**config.mk**
```make
export PLATFORM = ihp-sg13g2
export DESIGN_NAME = shift_unit_seq
export DESIGN_NICKNAME = d
export VERILOG_FILES = /design/src/rtl/shifter_pkg.sv /design/src/rtl/shift_step.sv /design/src/rtl/shift_unit_seq.sv
export SDC_FILE = /design/constraint.sdc
export NUM_CORES = 1
export LEC_CHECK = 0
export BUFFER_PORTS_ARGS = -buffer_cell sg13g2_buf_2
export CORE_UTILIZATION = 56
export DETAILED_ROUTE_END_ITERATION = 8
export GPL_ROUTABILITY_DRIVEN = 0
export HOLD_SLACK_MARGIN = 0.05
export PLACE_DENSITY = 0.79
export SETUP_SLACK_MARGIN = 0.2
export SYNTH_ARGS = -nofsm -noshare
export SYNTH_HDL_FRONTEND = slang
export SYNTH_SLANG_ARGS = --single-unit
```
**constraint.sdc**
```tcl
create_clock -name clk -period 1.3 [get_ports clk]
set_input_delay 0.065 -clock clk [delete_from_list [all_inputs] [get_ports clk]]
set_output_delay 0.065 -clock clk [all_outputs]
set_load 0.02 [all_outputs]
```
**src/rtl/shifter_pkg.sv**
```systemverilog
// Shared types and helpers for the multi-cycle shifter.
package shifter_pkg;

   typedef enum logic [1:0] {
      IDLE  = 2'd0,
      SHIFT = 2'd1,
      DONE  = 2'd2
   } state_e;

   localparam logic DIR_RIGHT = 1'b0;
   localparam logic DIR_LEFT  = 1'b1;

   // Width of a counter that must hold every value 0..2n inclusive.
   function automatic int rem_width(input int n);
      return $clog2(2 * n + 1);
   endfunction

endpackage

```
**src/rtl/shift_step.sv**
```systemverilog
// One combinational shift step of up to STEP bits, zero-filled.
// With SHIFTER_STICKY_EN it also reports the OR of the bits pushed out.
module shift_step
   import shifter_pkg::*;
#(
   parameter int W  = 16,
   parameter int KW = 5
) (
   input  logic [W-1:0]  val,
   input  logic [KW-1:0] k,
   input  logic          dir,
`ifdef SHIFTER_STICKY_EN
   output logic          lost,
`endif
   output logic [W-1:0]  res
);

   logic [W-1:0] ones;
   assign ones = '1;

   always_comb begin
      // NOTE: every output gets a default first so no path through the block can infer a latch.
      res = val >> k;
`ifdef SHIFTER_STICKY_EN
      // Bits leaving the low end on a right shift, the high end on a left shift.
      lost = |(val & ~(ones << k));
`endif
      if (dir == DIR_LEFT) begin
         res = val << k;
`ifdef SHIFTER_STICKY_EN
         lost = |(val & ~(ones >> k));
`endif
      end
   end

endmodule

```
**src/rtl/shift_unit_seq.sv**
```systemverilog
// Multi-cycle logical shifter of a 2N-bit operand, STEP bits per cycle, start/done handshake.
// Optional sticky output (OR of all shifted-out bits) is built when SHIFTER_STICKY_EN is defined.
module shift_unit_seq
   import shifter_pkg::*;
#(
   parameter int N    = 8,
   parameter int STEP = 1
) (
   input  logic           clk,
   input  logic           rst_n,
   input  logic           start,
   input  logic           dir,
   input  logic [N-1:0]   amt,
   input  logic [2*N-1:0] din,
   output logic           busy,
   output logic           done,
`ifdef SHIFTER_STICKY_EN
   output logic           sticky,
`endif
   output logic [2*N-1:0] dout
);

   localparam int W  = 2 * N;
   localparam int CW = rem_width(N);

   state_e         state, state_nxt;
   logic [W-1:0]   work;
   logic           work_dir;
   logic [CW-1:0]  rem;
   logic [CW-1:0]  rem_init;
   logic [CW-1:0]  k;
   logic           last_step;
   logic [W-1:0]   step_res;
`ifdef SHIFTER_STICKY_EN
   logic           step_lost;
`endif

   // Amounts of 2N or more saturate: the operand is shifted out completely.
   assign rem_init  = ({1'b0, amt} >= (N + 1)'(W)) ? CW'(W) : CW'(amt);
   assign k         = (rem < CW'(STEP)) ? rem : CW'(STEP);
   assign last_step = (rem == k);

   shift_step #(.W(W), .KW(CW)) u_step (
      .val (work),
      .k   (k),
      .dir (work_dir),
`ifdef SHIFTER_STICKY_EN
      .lost(step_lost),
`endif
      .res (step_res)
   );

   always_ff @(posedge clk or negedge rst_n) begin
      // NOTE: sequential state uses non-blocking assignments so all registers update from pre-edge values.
      if (!rst_n) state <= IDLE;
      else        state <= state_nxt;
   end

   always_comb begin
      state_nxt = state;
      unique case (state)
         IDLE:    if (start) state_nxt = (rem_init == '0) ? DONE : SHIFT;
         SHIFT:   if (last_step) state_nxt = DONE;
         DONE:    state_nxt = IDLE;
         default: state_nxt = IDLE;
      endcase
   end

   assign busy = (state != IDLE);
   assign done = (state == DONE);

   // dout is loaded on the edge into DONE so it is already valid while done is high.
   always_ff @(posedge clk or negedge rst_n) begin
      if (!rst_n) begin
         work     <= '0;
         work_dir <= DIR_RIGHT;
         rem      <= '0;
         dout     <= '0;
`ifdef SHIFTER_STICKY_EN
         sticky   <= 1'b0;
`endif
      end else begin
         unique case (state)
            IDLE: if (start) begin
               work     <= din;
               work_dir <= dir;
               rem      <= rem_init;
`ifdef SHIFTER_STICKY_EN
               sticky   <= 1'b0;
`endif
               if (rem_init == '0) dout <= din;
            end
            SHIFT: begin
               work <= step_res;
               rem  <= rem - k;
`ifdef SHIFTER_STICKY_EN
               sticky <= sticky | step_lost;
`endif
               if (last_step) dout <= step_res;
            end
            default: ;
         endcase
      end
   end

endmodule

```
==> results.json, run 1 <==
{
  "grt_antenna_before_repair": 0,
  "num_antenna_cells": 0,
  "finalSetupTns_ps": 0,
  "crit_fanout": 5,
  "synth_simple_gate_area_share_pct": 13.41,
  "power_density_nw_per_um2": 1228,
  "cpPeakStageDelay_ps": 200,
  "drv_slew": 0,
  "reg2regPathDepth": 7,
  "drv_fanout": 0,
  "postLayoutCoreUtil_pct": 73.71,
  "routed_wl_um": 8461,
  "synthDistinctLibCells": 27,
  "synthXorXnorAreaFrac_pct": 0,
  "ir_drop_uv": 12530,
  "hold_path_class": "primary input to asynchronous set/reset pin",
  "io_pins": 46,
  "io_buffers": 45,
  "slowest_stage": "dfrbpq_2",
  "dr_total_vias": 2124,
  "wl_per_cell_um": 24.89,
  "wl_metal4_um": 469,
  "cts_tree": "built",
  "placedCellCount": 307,
  "synthesis.area_sq_um": 3993,
  "grt_usage_pct": 8.419,
  "synth_comb_area_leader": "compound AO/OA/AOI/OAI gates",
  "dpl.hpwl_um": 6160,
  "final_common_cell": "buf_2",
  "clockBufferDepth": 2,
  "dr.pass1.iters": 4,
  "critPathKind": "flip-flop to flip-flop",
  "rr_endpoint": "dout[0]",
  "min_period_ps": 1116,
  "layout_common_cells": "58 x buf_2, 35 x inv_1, 35 x dfrbpq_1, 31 x a21oi_1, 31 x buf_1",
  "cts-buffers-inserted": 9,
  "synthMuxAreaShare_pct": 5.907,
  "critPathCaptureType": "flip-flop",
  "wl_metal2_um": 4430,
  "syn_area_per_cell_sq_um": 16.17,
  "synth_fp_nets": 275,
  "finalSetupViolCount": 0,
  "finalCritPeriodShare_pct": 85.86,
  "core-area_sq_um": 6668,
  "drcViolationCount": 0,
  "antenna_left": 0,
  "grt_max_degree": 9,
  "grt_pass1_vias": 2147,
  "clock_skew_ps": 6.757,
  "tapCellCount": 0,
  "nNetsFinal": 370,
  "synth_compound_gate_area_share_pct": 21.84,
  "drt-vias-per-instance": 6.247,
  "leakage_nw": 140.2,
  "synth_seq_area_share_pct": 49.08,
  "clock_latency_ps": 230,
  "worstSetupStartpointType": "flip-flop",
  "drt_iter0_markers": 248,
  "path_cells": "nor3_2, a21o_2, nand3_1, buf_4, buf_8, and2_1, a21o_1",
  "critPathArrivalTime_ps": 1230,
  "stdcell_count": 340,
  "drive_gt1_share_pct": 25.00,
  "hold_viol": 0,
  "fmax_ghz": 0.8959,
  "cts_max_level": 3,
  "rows": 21,
  "ys_ff_latch": 40,
  "start_util_pct": 59.89,
  "ff2ff_setup_slack_ps": 180,
  "overflow": 0,
  "fillers": 312,
  "slew-limit-headroom_pct": 90.18,
  "cap_violations": 0,
  "rsz0062_at_grt": "true",
  "yosys_warnings": 1,
  "metal3_length_um": 3537,
  "clk_pin_slew_ps": 40,
  "area_growth_pct": 23.08,
  "dieWidth_um": 119.4,
  "die_area_sq_um": 14270,
  "cts-root-buf": "buf_4",
  "holdWs_ps": 84.91,
  "rr_startpoint": "rem[3]",
  "tightest_slew_ps": 246.2,
  "grt_pass1_wl_um": 13230,
  "synth_cells": 247,
  "cts_sinks": 40,
  "crit_required_ps": 1420,
  "die_h_um": 119.4,
  "status": "finished clean"
}
synth_stat cells:
| cell type | number | area share (%) |
|---|---|---|
| mux2_1 | 13 | 5.9 |
| or2_1 | 2 | 0.45 |
| nor2_1 | 20 | 3.6 |
| buf_4 | 2 | 0.73 |
| nor4_1 | 2 | 0.55 |
| buf_2 | 3 | 0.68 |
| and3_1 | 1 | 0.32 |
| nand2b_1 | 2 | 0.45 |
| nand3b_1 | 2 | 0.64 |
| a22oi_1 | 18 | 4.9 |
| or3_1 | 1 | 0.32 |
| nand2_1 | 5 | 0.91 |
| a221oi_1 | 16 | 5.8 |
| a21o_1 | 6 | 1.9 |
| nand2_2 | 1 | 0.27 |
| o21ai_1 | 8 | 1.8 |
| dfrbpq_1 | 40 | 49 |
| nor2b_1 | 12 | 2.7 |
| a21oi_1 | 31 | 7.0 |
| nor3_2 | 1 | 0.41 |
| buf_1 | 10 | 1.8 |
| inv_1 | 35 | 4.8 |
| nor3_1 | 1 | 0.23 |
| a21o_2 | 1 | 0.36 |
| buf_8 | 3 | 1.8 |
| and2_1 | 7 | 1.6 |
| nand3_1 | 4 | 0.91 |
final cells by class:
| class | count | area [sq um] | share of cell area [%] |
|---|---|---|---|
| multi-input cells | 154 | 1649 | 33.55 |
| clock buffers | 9 | 130.6 | 2.658 |
| flip-flops and latches | 40 | 1969 | 40.05 |
| inverters | 35 | 190.5 | 3.876 |
| repair buffers | 102 | 976.1 | 19.86 |
metal layers:
layer   global-route usage, %  vias to the layer above  part of all wire (%)
Metal5                      0                        -                  0.28
Metal3                  12.91                       87                    42
Metal2                  21.84                      954                    52
Metal4                      0                        2                   5.5
Metal1                      -                     1081                     -
flip-flops by register name, indices dropped and copies added (netlist names):
name	flops
dout	16
work	16
rem	5
state	2
work_dir	1
worst max-delay path: cells and delay by family, from the launching register on:
kind            cells  cell delay, ps
simple gates        3             350
compound gates      2             270
buf+inv             2             190
flops               1             200
where the power goes:
part	internal, mW	total (mW)	switching (mW)
Sequential	2.52	2.75	0.231
Clock	0.253	0.513	0.259
Combinational	1.28	2.77	1.49
Total	4.05	6.03	1.98
logic make-up after synthesis:
kind of cell | count (synthesis)
flip-flops | 40
multiplexers | 13
AND/OR/NAND/NOR | 61
buffers and inverters | 53
AO/OA/AOI/OAI | 80
repair_timing:
action / CTS / global route
pin swaps: 3 / 9
endpoints found under the setup margin: 33 / 37
hold endpoints to repair: 5 / 0
hold buffers: 5 / 0
gates resized for setup: 8 / 16
setup buffers: 8 / 11
per-stage QoR:
stage          setup WS [ps]  total power [mW]  instance area, sq um
2_1_floorplan          228.7             4.531                  3993
3_3_place_gp           48.20             5.149                  4474
3_5_place_dp           65.24             5.202                  4474
4_1_cts                201.0             5.839                  4766
5_1_grt                99.25             6.428                  4915
6_report               183.8             6.034                  4915
how the worst max path moves through the flow:
| stage | from | end | slack [ps] | cells past startpoint |
|---|---|---|---|---|
| after floorplan | rem[2] | dout[15] | 230 | 6 |
| after global placement | amt[3] | dout[14] | 50 | 6 |
| after detailed placement | amt[3] | dout[4] | 70 | 6 |
| after CTS | state[0] | dout[4] | 200 | 7 |
| after global routing | rem[2] | dout[0] | 100 | 7 |
| final | rem[3] | dout[0] | 180 | 7 |
Power figures use the tool's default switching activity.
==> run 2: changes to the inputs <==
--- a/config.mk
+++ b/config.mk
@@ -10,6 +10,7 @@
 export DETAILED_ROUTE_END_ITERATION = 8
 export GPL_ROUTABILITY_DRIVEN = 0
 export HOLD_SLACK_MARGIN = 0.05
+export MAX_ROUTING_LAYER = Metal4
 export PLACE_DENSITY = 0.79
 export SETUP_SLACK_MARGIN = 0.2
 export SYNTH_ARGS = -nofsm -noshare
==> run 2 against run 1 <==
  * Sequential share of layout area is the same
  * Register-to-register slack is essentially flat
  * Final area is the same
  * Clock power is essentially flat
  * Core utilization is the same
  * Final cell count is the same
==> results.json, run 2 (synthesized netlist as in run 1, its figures left out) <==
{
  "crit_family": "simple AND/OR/NAND/NOR gates",
  "grt_pass1_wl_um": 13270,
  "grt_antenna_before_repair": 0,
  "die_h_um": 119.4,
  "drt_iter0_markers": 207,
  "routed_wl_um": 8451,
  "drcViolationCount": 0,
  "layout_common_cells": "58 x buf_2, 35 x inv_1, 35 x dfrbpq_1, 31 x a21oi_1, 31 x buf_1",
  "overflow": 0,
  "final_common_cell": "buf_2",
  "cts_max_level": 3,
  "cts_tree": "built",
  "critPathKind": "flip-flop to flip-flop",
  "multi_input_area_sq_um": 1649,
  "drt-vias-per-instance": 6.203,
  "tightest_slew_ps": 261.5,
  "io_pins": 46,
  "finalCritPeriodShare_pct": 85.70,
  "rsz0062_at_grt": "true",
  "min_period_ps": 1114,
  "cts-root-buf": "buf_4",
  "status": "finished clean",
  "top_regs": "dout (16), work (16), rem (5)",
  "grt_usage_pct": 11.70,
  "hold_viol": 0,
  "nNetsFinal": 370,
  "drive_gt1_share_pct": 25.00,
  "die_area_sq_um": 14270,
  "io_buffers": 45,
  "dr.pass1.iters": 4,
  "wl_metal2_um": 4394,
  "slew-limit-headroom_pct": 89.57,
  "clockBufferDepth": 2,
  "crit_fanout": 5,
  "cpPeakStageDelay_ps": 190,
  "slowest_stage": "dfrbpq_2",
  "holdWs_ps": 84.06,
  "clock_skew_ps": 6.823,
  "grt_pass1_vias": 2168,
  "critPathCaptureType": "flip-flop",
  "dpl.hpwl_um": 6160,
  "rows": 21,
  "finalSetupViolCount": 0,
  "critPathArrivalTime_ps": 1230,
  "top_layer": "Metal4",
  "path_cells": "nor3_2, a21o_2, nand3_1, buf_4, buf_8, and2_1, a21o_1",
  "area_growth_pct": 23.08,
  "tapCellCount": 0,
  "worstSetupStartpointType": "flip-flop",
  "cap_violations": 0,
  "start_util_pct": 59.89,
  "fillers": 312,
  "ir_drop_uv": 12410,
  "drv_slew": 0,
  "fmax_ghz": 0.8976,
  "grt_max_degree": 9,
  "finalSetupTns_ps": 0,
  "power_density_nw_per_um2": 1226,
  "antenna_left": 0,
  "cts-buffers-inserted": 9,
  "wl_metal4_um": 487,
  "dr_total_vias": 2109,
  "num_antenna_cells": 0,
  "cp_num_buf_inv": 2,
  "leakage_nw": 140.2,
  "clk_pin_slew_ps": 40,
  "register_area_sq_um": 1969,
  "crit_required_ps": 1420,
  "hold_path_class": "primary input to asynchronous set/reset pin",
  "drv_fanout": 0,
  "dieWidth_um": 119.4,
  "wl_per_cell_um": 24.86,
  "cts_sinks": 40,
  "clock_latency_ps": 230,
  "metal3_length_um": 3569,
  "core-area_sq_um": 6668
}
[run 2: path summary, 6_finish.rpt]
check                      endpoint  slack [ps]  cells after the start    start
min in group clk            work[1]          90                      3   din[1]
hold reg to reg             dout[8]         300                      2  dout[8]
max in group asynchronous   dout[6]         800                      3    rst_n
setup reg to reg            dout[0]         190                      7   rem[2]
hold / removal             work[10]          80                      1    rst_n
setup / recovery            dout[0]         190                      7   rem[2]
[run 2: report_power, final]
group	switching, mW	internal [mW]
Combinational	1.48	1.28
Sequential	0.231	2.52
Clock	0.261	0.253
Total	1.97	4.05
[run 2: per-layer routing]
metal | up-vias | track usage (%)
Metal1 | 1079 | -
Metal2 | 935 | 21.57
Metal3 | 95 | 12.89
Metal4 | 0 | 0.2663
Metal5 | - | -
[run 2: timing repair]
item                       CTS  global route
pin swaps                    3             9
hold endpoints to repair     5             0
resized for setup            8            16
setup endpoints to repair   33            37
setup buffers                8            11
hold buffers                 5             0
[run 2: stage by stage]
step                      setup slack [ps]  power [mW]  area (sq um)  cells  util [%]
final                                185.9       6.027          4915    340     73.71
after floorplan                      228.7       4.531          3993    247         -
after detailed placement             65.24       5.202          4474    307     67.10
after global routing                 99.07       6.427          4915    340     73.71
after CTS                            201.0       5.839          4766    329     71.48
after global placement               48.20       5.149          4474    307     67.10
[run 2: layout make-up]
cell class / count / area share [%]
Inverter: 35 / 3.876
Multi-Input combinational cell: 154 / 33.55
Sequential cell: 40 / 40.05
Clock buffer: 9 / 2.658
Timing Repair Buffer: 102 / 19.86
==> run 3: changes to the inputs <==
--- a/config.mk
+++ b/config.mk
@@ -6,12 +6,12 @@
 export NUM_CORES = 1
 export LEC_CHECK = 0
 export BUFFER_PORTS_ARGS = -buffer_cell sg13g2_buf_2
-export CORE_UTILIZATION = 56
+export CORE_UTILIZATION = 50
 export DETAILED_ROUTE_END_ITERATION = 8
 export GPL_ROUTABILITY_DRIVEN = 0
 export HOLD_SLACK_MARGIN = 0.05
 export MAX_ROUTING_LAYER = Metal4
-export PLACE_DENSITY = 0.79
+export PLACE_DENSITY = 0.71
 export SETUP_SLACK_MARGIN = 0.2
 export SYNTH_ARGS = -nofsm -noshare
 export SYNTH_HDL_FRONTEND = slang
==> run 3 against run 2 <==
  * Final cell count is 2.9% lower
  * Worst setup slack improved by 13 ps
  * Sequential share of layout area rose by 0.48 points
  * Combinational power about the same
  * Clock power grew 2%
  * Sequential power about the same
  * Clock skew about the same
  * Die area is 8.4% higher
  * Via count is 4.2% lower
==> results.json, run 3 (synthesized netlist as in run 1, its figures left out) <==
{
  "status": "finished clean",
  "top_regs": "dout (16), work (16), rem (5)",
  "drcViolationCount": 0,
  "routed_wl_um": 8279,
  "clockBufferDepth": 2,
  "critPathArrivalTime_ps": 1210,
  "dpl.hpwl_um": 6218,
  "worstSetupStartpointType": "flip-flop",
  "swShare_pct": 32.77,
  "grt_pass1_vias": 2148,
  "reg2regPathDepth": 6,
  "metal3_length_um": 3672,
  "min_period_ps": 1101,
  "die_h_um": 124.4,
  "dieWidth_um": 124.4,
  "grt_usage_pct": 10.35,
  "cts_tree": "built",
  "drt_iter0_markers": 121,
  "slew-limit-headroom_pct": 88.99,
  "finalCritPeriodShare_pct": 84.72,
  "drt-vias-per-instance": 6.124,
  "critPathKind": "flip-flop to flip-flop",
  "dr_total_vias": 2021,
  "tightest_slew_ps": 276.2,
  "grt_antenna_before_repair": 0,
  "cts-root-buf": "buf_4",
  "power_frac_seq_pct": 45.9,
  "layout_common_cells": "52 x buf_2, 35 x inv_1, 35 x dfrbpq_1, 31 x a21oi_1, 27 x buf_1",
  "dr.pass1.iters": 4,
  "antenna_left": 0,
  "clock_skew_ps": 6.586,
  "hold_path_class": "primary input to flip-flop",
  "wl_per_cell_um": 25.09,
  "cap_violations": 0,
  "finalSetupViolCount": 0,
  "ff2ff_setup_slack_ps": 200,
  "min_path_cells": 3,
  "drv_slew": 0,
  "overflow": 0,
  "io_pins": 46,
  "crit_fanout": 6,
  "rsz0062_at_grt": "true",
  "clock_latency_ps": 230,
  "grt_pass1_wl_um": 13000,
  "clk_pin_slew_ps": 40,
  "num_antenna_cells": 0,
  "grt_max_degree": 9,
  "fmax_ghz": 0.9080,
  "p_clk_share_pct": 8.7,
  "cts_sinks": 40,
  "final_common_cell": "buf_2",
  "drive_gt1_share_pct": 23.94,
  "tapCellCount": 0,
  "die_area_sq_um": 15470,
  "crit_required_ps": 1410,
  "postLayoutCoreUtil_pct": 62.91,
  "nNetsFinal": 360,
  "start_util_pct": 51.73,
  "power_density_nw_per_um2": 1237,
  "register_area_sq_um": 1969,
  "cts_max_level": 3,
  "finalSetupTns_ps": 0,
  "switching_power_mw": 1.970,
  "hold_viol": 0,
  "p_int_mw": 4.040,
  "wl_metal4_um": 166,
  "fillers": 404,
  "area_growth_pct": 21.63,
  "ir_drop_uv": 9874,
  "multi_input_area_sq_um": 1646,
  "io_buffers": 45,
  "leakage_nw": 209.1,
  "wl_metal2_um": 4440,
  "rows": 23,
  "cts-buffers-inserted": 9,
  "drv_fanout": 0,
  "core-area_sq_um": 7720,
  "critPathCaptureType": "flip-flop",
  "pwr-share-comb_pct": 45.4
}
[run 3: changes by cell type in the layout (fill, tap and decap cells not counted), sizes merged]
| cell | previous run | this run |
|---|---|---|
| buf | 106 | 97 |
| dlygate4sd3 | 5 | 4 |
[run 3: cell type report]
cell class                 count  share of cell area (%)
multi-input combinational    154                   33.88
sequential                    40                   40.53
clock buffer                   9                   2.690
inverter                      35                   3.922
timing repair buffer          92                   18.98
[run 3: what timing repair did]
item,CTS,global route
pin swaps,1,11
hold buffers,4,0
setup buffers,1,9
endpoints found under the setup margin,30,34
endpoints found under the hold margin,4,0
resized for setup,8,16
[run 3: power by group through the flow]
| stage | Clock [mW] | Sequential [mW] | Combinational [mW] |
|---|---|---|---|
| final | 0.524 | 2.76 | 2.73 |
| after global routing | 0.570 | 2.80 | 3.02 |
| after CTS | 0.529 | 2.75 | 2.50 |
| after detailed placement | 0 | 2.76 | 2.45 |
| after global placement | 0 | 2.75 | 2.41 |
| after floorplan | 0 | 2.82 | 1.71 |
[run 3: critical path, cell delays in order, from the launching register on]
cell	delay [ps]
dfrbpq_2	200
nor3_2	180
a21o_2	190
nand3_1	100
buf_4	120
and2_1	90
a21o_1	110
[run 3: worst paths after layout]
kind / endpoint / start
worst max-delay path: dout[0] / rem[2]
worst min-delay path: rem[1] / amt[1]
worst max register to register: dout[0] / rem[2]
worst min register to register: dout[9] / dout[9]
max in group asynchronous: dout[10] / rst_n
min in group asynchronous: dout[11] / rst_n
[run 3: routing by layer]
| metal | share of wire, % | GRT usage [%] | vias to the layer above |
|---|---|---|---|
| Metal5 | 0 | - | - |
| Metal4 | 2.0 | 0 | 0 |
| Metal3 | 44 | 11.48 | 37 |
| Metal2 | 54 | 19.21 | 924 |
| Metal1 | - | - | 1060 |
[run 3: metrics by stage]
| step | setup slack (ps) | std cells | cell area, sq um | power [mW] | hold slack [ps] |
|---|---|---|---|---|---|
| 3_3_place_gp | 123.8 | 307 | 4482 | 5.160 | 241.6 |
| 3_5_place_dp | 109.5 | 307 | 4482 | 5.205 | 253.5 |
| 4_1_cts | 185.2 | 321 | 4703 | 5.773 | 51.92 |
| 2_1_floorplan | 228.7 | 247 | 3993 | 4.531 | 162.0 |
| 6_report | 198.7 | 330 | 4857 | 6.010 | 57.25 |
| 5_1_grt | 115.9 | 330 | 4857 | 6.394 | 69.01 |
